File: config.mk
export PLATFORM = asap7
export DESIGN_NAME = ex_stage_flat
export DESIGN_NICKNAME = d
export VERILOG_FILES = /design/src/rtl/ex_stage_if.sv /design/src/rtl/ex_stage.sv /design/src/flat_wrapper.sv
export SDC_FILE = /design/constraint.sdc
export NUM_CORES = 1
export LEC_CHECK = 0
export BUFFER_PORTS_ARGS = -buffer_cell BUFx4_ASAP7_75t_R
export CAP_MARGIN = 25
export CORE_MARGIN = 0.5
export CORE_UTILIZATION = 42
export CORNER = BC
export CTS_CLUSTER_DIAMETER = 25
export CTS_CLUSTER_SIZE = 30
export DETAILED_ROUTE_END_ITERATION = 8
export GPL_TIMING_DRIVEN = 0
export SLEW_MARGIN = 20
export SYNTH_ARGS = -nofsm -noshare
export SYNTH_HDL_FRONTEND = slang
export SYNTH_SLANG_ARGS = --single-unit
export TNS_END_PERCENT = 10
File: constraint.sdc
# times in ps, capacitances in fF
create_clock -name clk -period 1970 [get_ports clk]
set_input_delay 197 -clock clk [delete_from_list [all_inputs] [get_ports clk]]
set_output_delay 197 -clock clk [all_outputs]
set_load 0.5 [all_outputs]
File: src/rtl/ex_stage_if.sv
// EX-stage bundle: ID/EX fields, MEM/WB writeback feedback and the EX/MEM register outputs.
// The ID/EX side drives through master; ex_stage consumes through slave.
interface ex_stage_if;
  logic        flush;
  logic        stall;
  logic [4:0]  rs;
  logic [4:0]  rt;
  logic [4:0]  rd;
  logic        Regdst;
  logic        MemRead;
  logic        MemtoReg;
  logic        MemWrite;
  logic        ALUsrc;
  logic        RegWrite;
  logic [1:0]  ALUOp;
  logic [31:0] Immediate;
  logic [31:0] read1;
  logic [31:0] read2;
  logic        wb_RegWrite;
  logic [4:0]  wb_rd;
  logic [31:0] wb_data;
  logic [31:0] alu_result;
  logic [31:0] store_data;
  logic [4:0]  dest;
  logic        zero;
  logic        MemReadout;
  logic        MemWriteout;
  logic        MemtoRegout;
  logic        RegWriteout;

  modport master (
    output flush, stall, rs, rt, rd, Regdst, MemRead, MemtoReg, MemWrite, ALUsrc,
           RegWrite, ALUOp, Immediate, read1, read2, wb_RegWrite, wb_rd, wb_data,
    input  alu_result, store_data, dest, zero, MemReadout, MemWriteout, MemtoRegout,
           RegWriteout
  );

  modport slave (
    input  flush, stall, rs, rt, rd, Regdst, MemRead, MemtoReg, MemWrite, ALUsrc,
           RegWrite, ALUOp, Immediate, read1, read2, wb_RegWrite, wb_rd, wb_data,
    output alu_result, store_data, dest, zero, MemReadout, MemWriteout, MemtoRegout,
           RegWriteout
  );
endinterface

File: src/rtl/ex_stage.sv
// MIPS execute stage: operand forwarding, ALU, and the EX/MEM pipeline register.
// Every output is registered; forwarding reads the EX/MEM registers themselves.
module ex_stage (
  input logic      clk,
  input logic      reset,
  ex_stage_if.slave bus
);
  logic [31:0] alu_result_reg;
  logic [31:0] store_data_reg;
  logic [4:0]  dest_reg;
  logic        zero_reg;
  logic        mem_read_reg;
  logic        mem_write_reg;
  logic        mem_to_reg_reg;
  logic        reg_write_reg;

  logic [31:0] fwd_a;
  logic [31:0] fwd_b;
  logic [31:0] alu_b;
  logic [31:0] alu_next;
  logic [4:0]  dest_next;
  logic [5:0]  funct;
  logic [4:0]  shamt;

  assign funct = bus.Immediate[5:0];
  assign shamt = bus.Immediate[10:6];

  // EX/MEM outranks MEM/WB because it holds the younger result; r0 never forwards.
  always_comb begin
    fwd_a = bus.read1;
    if (reg_write_reg && (dest_reg != 5'd0) && (dest_reg == bus.rs))
      fwd_a = alu_result_reg;
    else if (bus.wb_RegWrite && (bus.wb_rd != 5'd0) && (bus.wb_rd == bus.rs))
      fwd_a = bus.wb_data;

    fwd_b = bus.read2;
    if (reg_write_reg && (dest_reg != 5'd0) && (dest_reg == bus.rt))
      fwd_b = alu_result_reg;
    else if (bus.wb_RegWrite && (bus.wb_rd != 5'd0) && (bus.wb_rd == bus.rt))
      fwd_b = bus.wb_data;
  end

  assign alu_b     = bus.ALUsrc ? bus.Immediate : fwd_b;
  assign dest_next = bus.Regdst ? bus.rd : bus.rt;

  always_comb begin
    alu_next = 32'd0;
    case (bus.ALUOp)
      2'b00: alu_next = fwd_a + alu_b;
      2'b01: alu_next = fwd_a - alu_b;
      2'b11: alu_next = {31'd0, ($signed(fwd_a) < $signed(alu_b))};
      default: begin
        case (funct)
          6'b100000: alu_next = fwd_a + alu_b;
          6'b100010: alu_next = fwd_a - alu_b;
          6'b100100: alu_next = fwd_a & alu_b;
          6'b100101: alu_next = fwd_a | alu_b;
          6'b101010: alu_next = {31'd0, ($signed(fwd_a) < $signed(alu_b))};
          6'b000000: alu_next = alu_b << shamt;
          default:   alu_next = 32'd0;
        endcase
      end
    endcase
  end

  // Flush outranks stall so a bubble still gets inserted while the pipe is held.
  always_ff @(posedge clk) begin
    if (reset) begin
      alu_result_reg <= 32'd0;
      store_data_reg <= 32'd0;
      dest_reg       <= 5'd0;
      zero_reg       <= 1'b0;
      mem_read_reg   <= 1'b0;
      mem_write_reg  <= 1'b0;
      mem_to_reg_reg <= 1'b0;
      reg_write_reg  <= 1'b0;
    end else if (bus.flush) begin
      alu_result_reg <= alu_next;
      store_data_reg <= fwd_b;
      dest_reg       <= dest_next;
      zero_reg       <= (alu_next == 32'd0);
      mem_read_reg   <= 1'b0;
      mem_write_reg  <= 1'b0;
      mem_to_reg_reg <= 1'b0;
      reg_write_reg  <= 1'b0;
    end else if (!bus.stall) begin
      alu_result_reg <= alu_next;
      store_data_reg <= fwd_b;
      dest_reg       <= dest_next;
      zero_reg       <= (alu_next == 32'd0);
      mem_read_reg   <= bus.MemRead;
      mem_write_reg  <= bus.MemWrite;
      mem_to_reg_reg <= bus.MemtoReg;
      reg_write_reg  <= bus.RegWrite;
    end
  end

  assign bus.alu_result  = alu_result_reg;
  assign bus.store_data  = store_data_reg;
  assign bus.dest        = dest_reg;
  assign bus.zero        = zero_reg;
  assign bus.MemReadout  = mem_read_reg;
  assign bus.MemWriteout = mem_write_reg;
  assign bus.MemtoRegout = mem_to_reg_reg;
  assign bus.RegWriteout = reg_write_reg;
endmodule

File: src/flat_wrapper.sv
// flat-port wrapper written by rule: the top's interface ports become plain ports
module ex_stage_flat 
  (clk, reset, bus_flush, bus_stall, bus_rs, bus_rt, bus_rd, bus_Regdst, bus_MemRead, bus_MemtoReg, bus_MemWrite, bus_ALUsrc, bus_RegWrite, bus_ALUOp, bus_Immediate, bus_read1, bus_read2, bus_wb_RegWrite, bus_wb_rd, bus_wb_data, bus_alu_result, bus_store_data, bus_dest, bus_zero, bus_MemReadout, bus_MemWriteout, bus_MemtoRegout, bus_RegWriteout);
  ex_stage_if bus_i ();
  input logic clk;
  input logic reset;
  input wire logic [$bits(bus_i.flush)-1:0] bus_flush;
  input wire logic [$bits(bus_i.stall)-1:0] bus_stall;
  input wire logic [$bits(bus_i.rs)-1:0] bus_rs;
  input wire logic [$bits(bus_i.rt)-1:0] bus_rt;
  input wire logic [$bits(bus_i.rd)-1:0] bus_rd;
  input wire logic [$bits(bus_i.Regdst)-1:0] bus_Regdst;
  input wire logic [$bits(bus_i.MemRead)-1:0] bus_MemRead;
  input wire logic [$bits(bus_i.MemtoReg)-1:0] bus_MemtoReg;
  input wire logic [$bits(bus_i.MemWrite)-1:0] bus_MemWrite;
  input wire logic [$bits(bus_i.ALUsrc)-1:0] bus_ALUsrc;
  input wire logic [$bits(bus_i.RegWrite)-1:0] bus_RegWrite;
  input wire logic [$bits(bus_i.ALUOp)-1:0] bus_ALUOp;
  input wire logic [$bits(bus_i.Immediate)-1:0] bus_Immediate;
  input wire logic [$bits(bus_i.read1)-1:0] bus_read1;
  input wire logic [$bits(bus_i.read2)-1:0] bus_read2;
  input wire logic [$bits(bus_i.wb_RegWrite)-1:0] bus_wb_RegWrite;
  input wire logic [$bits(bus_i.wb_rd)-1:0] bus_wb_rd;
  input wire logic [$bits(bus_i.wb_data)-1:0] bus_wb_data;
  output wire logic [$bits(bus_i.alu_result)-1:0] bus_alu_result;
  output wire logic [$bits(bus_i.store_data)-1:0] bus_store_data;
  output wire logic [$bits(bus_i.dest)-1:0] bus_dest;
  output wire logic [$bits(bus_i.zero)-1:0] bus_zero;
  output wire logic [$bits(bus_i.MemReadout)-1:0] bus_MemReadout;
  output wire logic [$bits(bus_i.MemWriteout)-1:0] bus_MemWriteout;
  output wire logic [$bits(bus_i.MemtoRegout)-1:0] bus_MemtoRegout;
  output wire logic [$bits(bus_i.RegWriteout)-1:0] bus_RegWriteout;
  assign bus_i.flush = bus_flush;
  assign bus_i.stall = bus_stall;
  assign bus_i.rs = bus_rs;
  assign bus_i.rt = bus_rt;
  assign bus_i.rd = bus_rd;
  assign bus_i.Regdst = bus_Regdst;
  assign bus_i.MemRead = bus_MemRead;
  assign bus_i.MemtoReg = bus_MemtoReg;
  assign bus_i.MemWrite = bus_MemWrite;
  assign bus_i.ALUsrc = bus_ALUsrc;
  assign bus_i.RegWrite = bus_RegWrite;
  assign bus_i.ALUOp = bus_ALUOp;
  assign bus_i.Immediate = bus_Immediate;
  assign bus_i.read1 = bus_read1;
  assign bus_i.read2 = bus_read2;
  assign bus_i.wb_RegWrite = bus_wb_RegWrite;
  assign bus_i.wb_rd = bus_wb_rd;
  assign bus_i.wb_data = bus_wb_data;
  assign bus_alu_result = bus_i.alu_result;
  assign bus_store_data = bus_i.store_data;
  assign bus_dest = bus_i.dest;
  assign bus_zero = bus_i.zero;
  assign bus_MemReadout = bus_i.MemReadout;
  assign bus_MemWriteout = bus_i.MemWriteout;
  assign bus_MemtoRegout = bus_i.MemtoRegout;
  assign bus_RegWriteout = bus_i.RegWriteout;
  ex_stage u_core (.clk(clk), .reset(reset), .bus(bus_i));
endmodule
==> reports/qor.yml, run 1 <==
layout:
  drive_above_1_share_pct: 47.36
  final_cell_mix: "BUFx4, AND3x1, NAND2x1, OR3x1, INVx1"
  insertedDiodeCount: 0
  fill_cells: 3296
  finalNetCount: 2615
  seqCellArea_um2: 21.58
  final_common_cell: "BUFx4"
  multi_input_area_um2: 214.2
  syn2layout_area_growth_pct: 12.12
detailed_routing:
  first_pass_iters: 4
  drc: 0
  wire_per_inst_um: 3.894
  drt-initial-drc-count: 649
  wl_m4_mm: 1.410
  vias: 25411
  m3_length_mm: 4.915
  wl_mm: 10.28
  wirelength_m2_mm: 3.635
  ant_nets: 0
  via_per_inst: 9.625
  routed.top_layer: "M5"
timing:
  drv_slew: 0
  period_needed_ps: 862.2
  worst_slack_ps: 1108
  max_slew.worst_pin.slew_ps: 78.02
  finalHoldViolations: 0
  rsz0062_at_grt: "no"
  max_freq_ghz: 1.160
  setup_viol: 0
  setup_tns_ps: 0
  relSlewSlack_pct: 75.62
  min_period_over_period_pct: 43.76
  skew_ps: 2.493
clock_tree:
  cts_resized: 0
  cts.sink_count: 74
  hold_buffers: 0
  cts_setup_buffers: 0
  insertion_delay_ps: 44
  root_buffer: "BUFx8"
  htree_levels: 3
  ctsLongestPathBuffers: 2
  clk_pin_slew_ps: 14
  cts_tree: "built"
  cts_buffers: 9
critical_path:
  cp-startpoint: "bus_rt[3]"
  r2r_start: "u_core.bus.dest[2]"
  start_kind: "primary input"
  regToRegSetupSlack_ps: 1230
  criticalPathCategory: "primary input to flip-flop"
  required_ps: 2006
  arrival_ps: 898
  cp_max_fo: 10
  worstSetupEndpointType: "flip-flop"
run_status:
  status: "finished clean"
floorplanning:
  die_area_um2: 662.5
  ioPinCount: 235
  chipWidth_um: 25.74
  die_h_um: 25.74
  num_rows: 91
  coreArea_um2: 606.3
  start_util_pct: 42.40
place:
  pre_cts_slack_ps: 1071
  port_buffers: 227
  gp_congestion: 0.6488
  hpwlAfterDp_mm: 8.763
yosys:
  synth_top_area_share_pct: 8.394
  ys.flop_type: "DFFHQNx1"
  synth_fp_nets: 2377
  ys_types: 56
  synth.avg_cell_area_um2: 0.1161
  synthTopCellsByArea: "DFFHQNx1, AO31x2, AND3x1"
  syn_inst: 2215
  syn_area_um2: 257.1
  yosysSeqAreaShare_pct: 8.394
  async_flop_share_pct: 0
  ys_ff_latch: 74
  yosys_warnings: 1
  yosys.area.top_type: "DFFHQNx1"
power_and_ir_drop:
  p_leak_nw: 183.6
  cellPowerDensity_nw_per_um2: 1274
  vdd_drop_max_mv: 0.4215
global_routing:
  grt_max_degree: 15
  grt_pass1_wl_mm: 14.17
  grt_pass1_vias: 21815
  gr-total-overflow: 0
  track_usage_pct: 17.86
job:
  maxCapViolations: 0
worst_hold_path:
  min_from: "u_core.bus.store_data[22]"
  hold_path_class: "flip-flop to flip-flop"
==> final cells by class <==
type	count	share of cell area [%]
plain buffers	178	5.129
clock buffers	10	0.5868
clock inverters	6	0.3440
inverters	148	2.246
multi-input cells	1815	74.33
flip-flops and latches	74	7.486
well taps	182	1.841
repair buffers	227	8.038
==> metrics by stage <==
step / power, mW / area [um^2] / utilization, % / cells / hold slack, ps
2_1_floorplan: 0.2580 / 257.1 / - / 2215 / 45.20
3_3_place_gp: 0.3133 / 285.5 / 47.09 / 2624 / 48.39
3_5_place_dp: 0.3143 / 285.5 / 47.09 / 2624 / 48.33
4_1_cts: 0.3632 / 288.2 / 47.54 / 2640 / 48.69
5_1_grt: 0.3749 / 288.2 / 47.54 / 2640 / 50.27
6_report: 0.3673 / 288.2 / 47.54 / 2640 / 48.54
==> kinds of logic (layout without fill, tap and decap cells) <==
kind of cell	after synthesis	in the layout	share of synthesized area [%]
AOI/OAI and AO/OA	811	811	43.94
xor gates and xnor gates	62	62	3.896
adders and majority gates	73	73	3.755
buffers and inverters	326	569	8.269
DFF	74	74	8.394
and+or+nand+nor	869	869	31.74
==> critical path: stages <==
cell and delay, ps:
BUFx4 20, XOR2x2 21, OR5x1 35, BUFx6f 18
BUFx6f 18, BUFx6f 19, BUFx3 25, OAI21x1 13
AO31x2 21, OA21x2 17, BUFx2 23, XNOR2x2 34
OR4x1 34, OR4x1 28, OA21x2 22, MAJx2 22
MAJx2 21, FAx1 38, OA33x2 29, OA211x2 19
OA21x2 18, AND4x1 23, AND4x1 26, AND4x1 26
AND5x1 32, AND5x1 34, AND4x1 25, AO32x2 21
==> layer usage <==
metal	vias to the layer above	GRT usage, %
M6	0	0
M3	2325	36.25
M1	8820	-
M5	0	3.858
M2	13989	41.12
M7	-	0
M4	277	5.275
==> report_power, final <==
part           total (mW)  switching (mW)  internal, mW
logic               0.249           0.135         0.114
clock network      0.0496          0.0255        0.0241
registers          0.0683         0.00537        0.0629
==> cell usage after synthesis, types with 41 or more instances <==
| master | instances |
|---|---|
| AND2x2 | 127 |
| NOR2x1 | 64 |
| MAJx2 | 72 |
| OR3x1 | 159 |
| OA211x2 | 86 |
| BUFx2 | 132 |
| AO21x1 | 126 |
| INVx1 | 148 |
| AO31x2 | 83 |
| OA21x2 | 142 |
| OA31x2 | 59 |
| OAI21x1 | 85 |
| AO221x1 | 51 |
| XNOR2x2 | 41 |
| AND3x1 | 180 |
| DFFHQNx1 | 74 |
| NAND2x1 | 159 |
==> final timing paths <==
path | to | depth (start not counted)
worst max-delay path | u_core.bus.zero | 28
worst max register to register | u_core.bus.zero | 26
worst min-delay path | u_core.bus.store_data[22] | 2
worst min register to register | u_core.bus.store_data[22] | 2
No activity file was read; power rests on OpenSTA's default activity.
==> run 2: changes to the inputs <==
ABC_AREA = 1   (was not set)
PLACE_DENSITY = 0.65   (was not set)
clock period = 734 ps   (was 1970 ps; I/O delays follow)
==> reports/qor.yml, run 2 <==
run_status:
  status: "finished clean"
clock_tree:
  hold_buffers: 0
  cts_buffers: 9
  htree_levels: 3
  root_buffer: "BUFx8"
  ctsLongestPathBuffers: 2
  insertion_delay_ps: 43
  cts_tree: "built"
  cts_resized: 0
  cts_setup_buffers: 0
  clk_pin_slew_ps: 13
  cts.sink_count: 74
floorplanning:
  chipWidth_um: 24.72
  die_h_um: 24.72
  start_util_pct: 42.52
  ioPinCount: 235
  num_rows: 87
  coreArea_um2: 555.6
  die_area_um2: 610.8
timing:
  finalHoldViolations: 0
  setup_tns_ps: 0
  period_needed_ps: 627.8
  rsz0062_at_grt: "no"
  min_period_over_period_pct: 85.53
  max_slew.worst_pin.slew_ps: 90.54
  setup_viol: 0
  drv_slew: 0
  worst_slack_ps: 106.2
  skew_ps: 2.781
  max_freq_ghz: 1.593
  relSlewSlack_pct: 71.71
critical_path:
  timing.rr.end: "u_core.bus.zero"
  cp_max_fo: 10
  max_stage_delay_ps: 42
  regToRegSetupSlack_ps: 111
  path_common_cell: "NAND2x1"
  crit_slowest_cell: "XOR2x2"
  required_ps: 774
  start_kind: "primary input"
  ff2ff_path_depth: 30
  criticalPathCategory: "primary input to flip-flop"
  arrival_ps: 667
  r2r_start: "u_core.bus.dest[0]"
  worstSetupEndpointType: "flip-flop"
detailed_routing:
  drt-initial-drc-count: 299
  ant_nets: 0
  via_per_inst: 8.046
  first_pass_iters: 4
  drc: 0
  vias: 21909
  wl_mm: 8.445
  wire_per_inst_um: 3.101
yosys:
  yosysMostFrequentCell: "INVx1"
  synthAdderAreaFrac_pct: 0.2531
  synth.avg_cell_area_um2: 0.1024
  ys_types: 40
  synthTopCellsByArea: "AOI21x1, OAI21x1, NAND2x1"
  synth_fp_nets: 2468
  synth_comb_area_leader: "compound AO/OA/AOI/OAI gates"
  synth_top_area_share_pct: 15.85
  synthTopCellsByCount: "INVx1, AOI21x1, NAND2x1, OAI21x1, NOR2x1"
  syn_area_um2: 236.2
  yosys.area.top_type: "AOI21x1"
  syn_inst: 2306
  yosys.area_share.simple_pct: 30.78
  synth_xor_area_share_pct: 5.981
  ys.flop_type: "DFFHQNx1"
  synth_compound_area_share_pct: 43.39
  yosys_warnings: 1
  yosysSeqAreaShare_pct: 9.135
  ys_ff_latch: 74
  async_flop_share_pct: 0
place:
  place_area_um2: 264.5
  placed_cells: 2707
  port_buffers: 227
  pre_cts_slack_ps: 59.44
  gp_congestion: 0.6665
  hpwlAfterDp_mm: 7.431
layout:
  seqCellArea_um2: 21.58
  fill_cells: 3119
  insertedDiodeCount: 0
  fin_util_pct: 48.11
  instances_no_fill: 2723
  final_cell_mix: "INVx1, AOI21x1, NAND2x1, OAI21x1, BUFx4"
  syn2layout_area_growth_pct: 13.17
  finalInstanceArea_um2: 267.3
  multi_input_area_um2: 189.9
  final_common_cell: "INVx1"
  finalNetCount: 2706
  drive_above_1_share_pct: 27.11
worst_hold_path:
  hold_end: "u_core.bus.store_data[15]"
  whs_path_depth: 2
  min_from: "u_core.bus.store_data[15]"
  hold_path_class: "flip-flop to flip-flop"
power_and_ir_drop:
  power.switching_mw: 0.4879
  p_leak_nw: 168.8
  clkPwrFrac_pct: 16.1
  p_sw_share_pct: 48.76
  p_int_mw: 0.5126
  pwr-share-comb_pct: 65.5
  pwr-share-seq_pct: 18.4
  vdd_drop_max_mv: 1.247
  cellPowerDensity_nw_per_um2: 3743
global_routing:
  grt_max_degree: 14
  gr-total-overflow: 0
  track_usage_pct: 16.33
  grt_pass1_wl_mm: 11.97
  grt_pass1_vias: 19350
job:
  maxCapViolations: 0
==> run 2: cell types whose count changed after synthesis, moves of 47 or more <==
| cell | change |
|---|---|
| OA211x2 | -73 |
| AOI21x1 | +284 |
| OAI21x1 | +218 |
| NAND2x1 | +162 |
| AND3x1 | -167 |
| AO31x2 | -83 |
| BUFx2 | -55 |
| AO221x1 | -51 |
| MAJx2 | -69 |
| NOR2x1 | +161 |
| OR3x1 | -153 |
| OA31x2 | -59 |
| OA21x2 | -47 |
| INVx1 | +210 |
==> run 2: layer usage <==
metal,vias to the layer above,wire (um),track usage (%)
M1,7995,-,-
M2,11935,2882,35.72
M3,1753,4099,33.79
M4,224,1219,6.543
M5,2,241,3.035
M6,0,2,0
M7,-,0,0
==> run 2: worst max path at each step <==
stage                             from         endpoint  cells past startpoint
floorplan                 bus_wb_rd[1]  u_core.bus.zero                     30
global placement             bus_rt[3]  u_core.bus.zero                     30
detailed placement           bus_rt[3]  u_core.bus.zero                     30
CTS                          bus_rt[3]  u_core.bus.zero                     30
global route        u_core.bus.dest[0]  u_core.bus.zero                     32
finish                       bus_rt[0]  u_core.bus.zero                     30
==> run 2: cells by family after synthesis <==
kind of cell	after synthesis
compound gates	909
xor+xnor	88
fa+ha+maj	4
buf+inv	470
flops	74
simple gates	761
==> run 2: cell type report <==
type,instances,share of cell area [%]
sequential,74,8.072
tap,174,1.898
buffer,100,3.120
timing repair buffer,227,8.667
multi-input combinational,1762,71.05
clock inverter,3,0.1145
inverter,370,6.120
clock buffer,13,0.9545
==> run 2: metrics by stage <==
step / total power, mW / hold WS [ps]
after floorplan: 0.6956 / 44.09
after global placement: 0.8305 / 45.39
after detailed placement: 0.8342 / 45.27
after CTS: 0.9935 / 45.85
after global routing: 1.026 / 47.65
final: 1.001 / 45.77
==> run 2: power groups by stage <==
stage	Combinational (mW)	Sequential, mW	Clock (mW)
2_1_floorplan	0.512	0.184	0
3_3_place_gp	0.642	0.188	0
3_5_place_dp	0.646	0.188	0
4_1_cts	0.648	0.184	0.162
5_1_grt	0.675	0.184	0.167
6_report	0.655	0.184	0.161
==> run 2: worst max-delay path: cells and delay by family <==
family | cells | cell delay (ps)
buffers and inverters | 2 | 40
xor gates and xnor gates | 2 | 65
and+or+nand+nor | 16 | 273
AOI/OAI and AO/OA | 9 | 164
adders and majority gates | 1 | 26
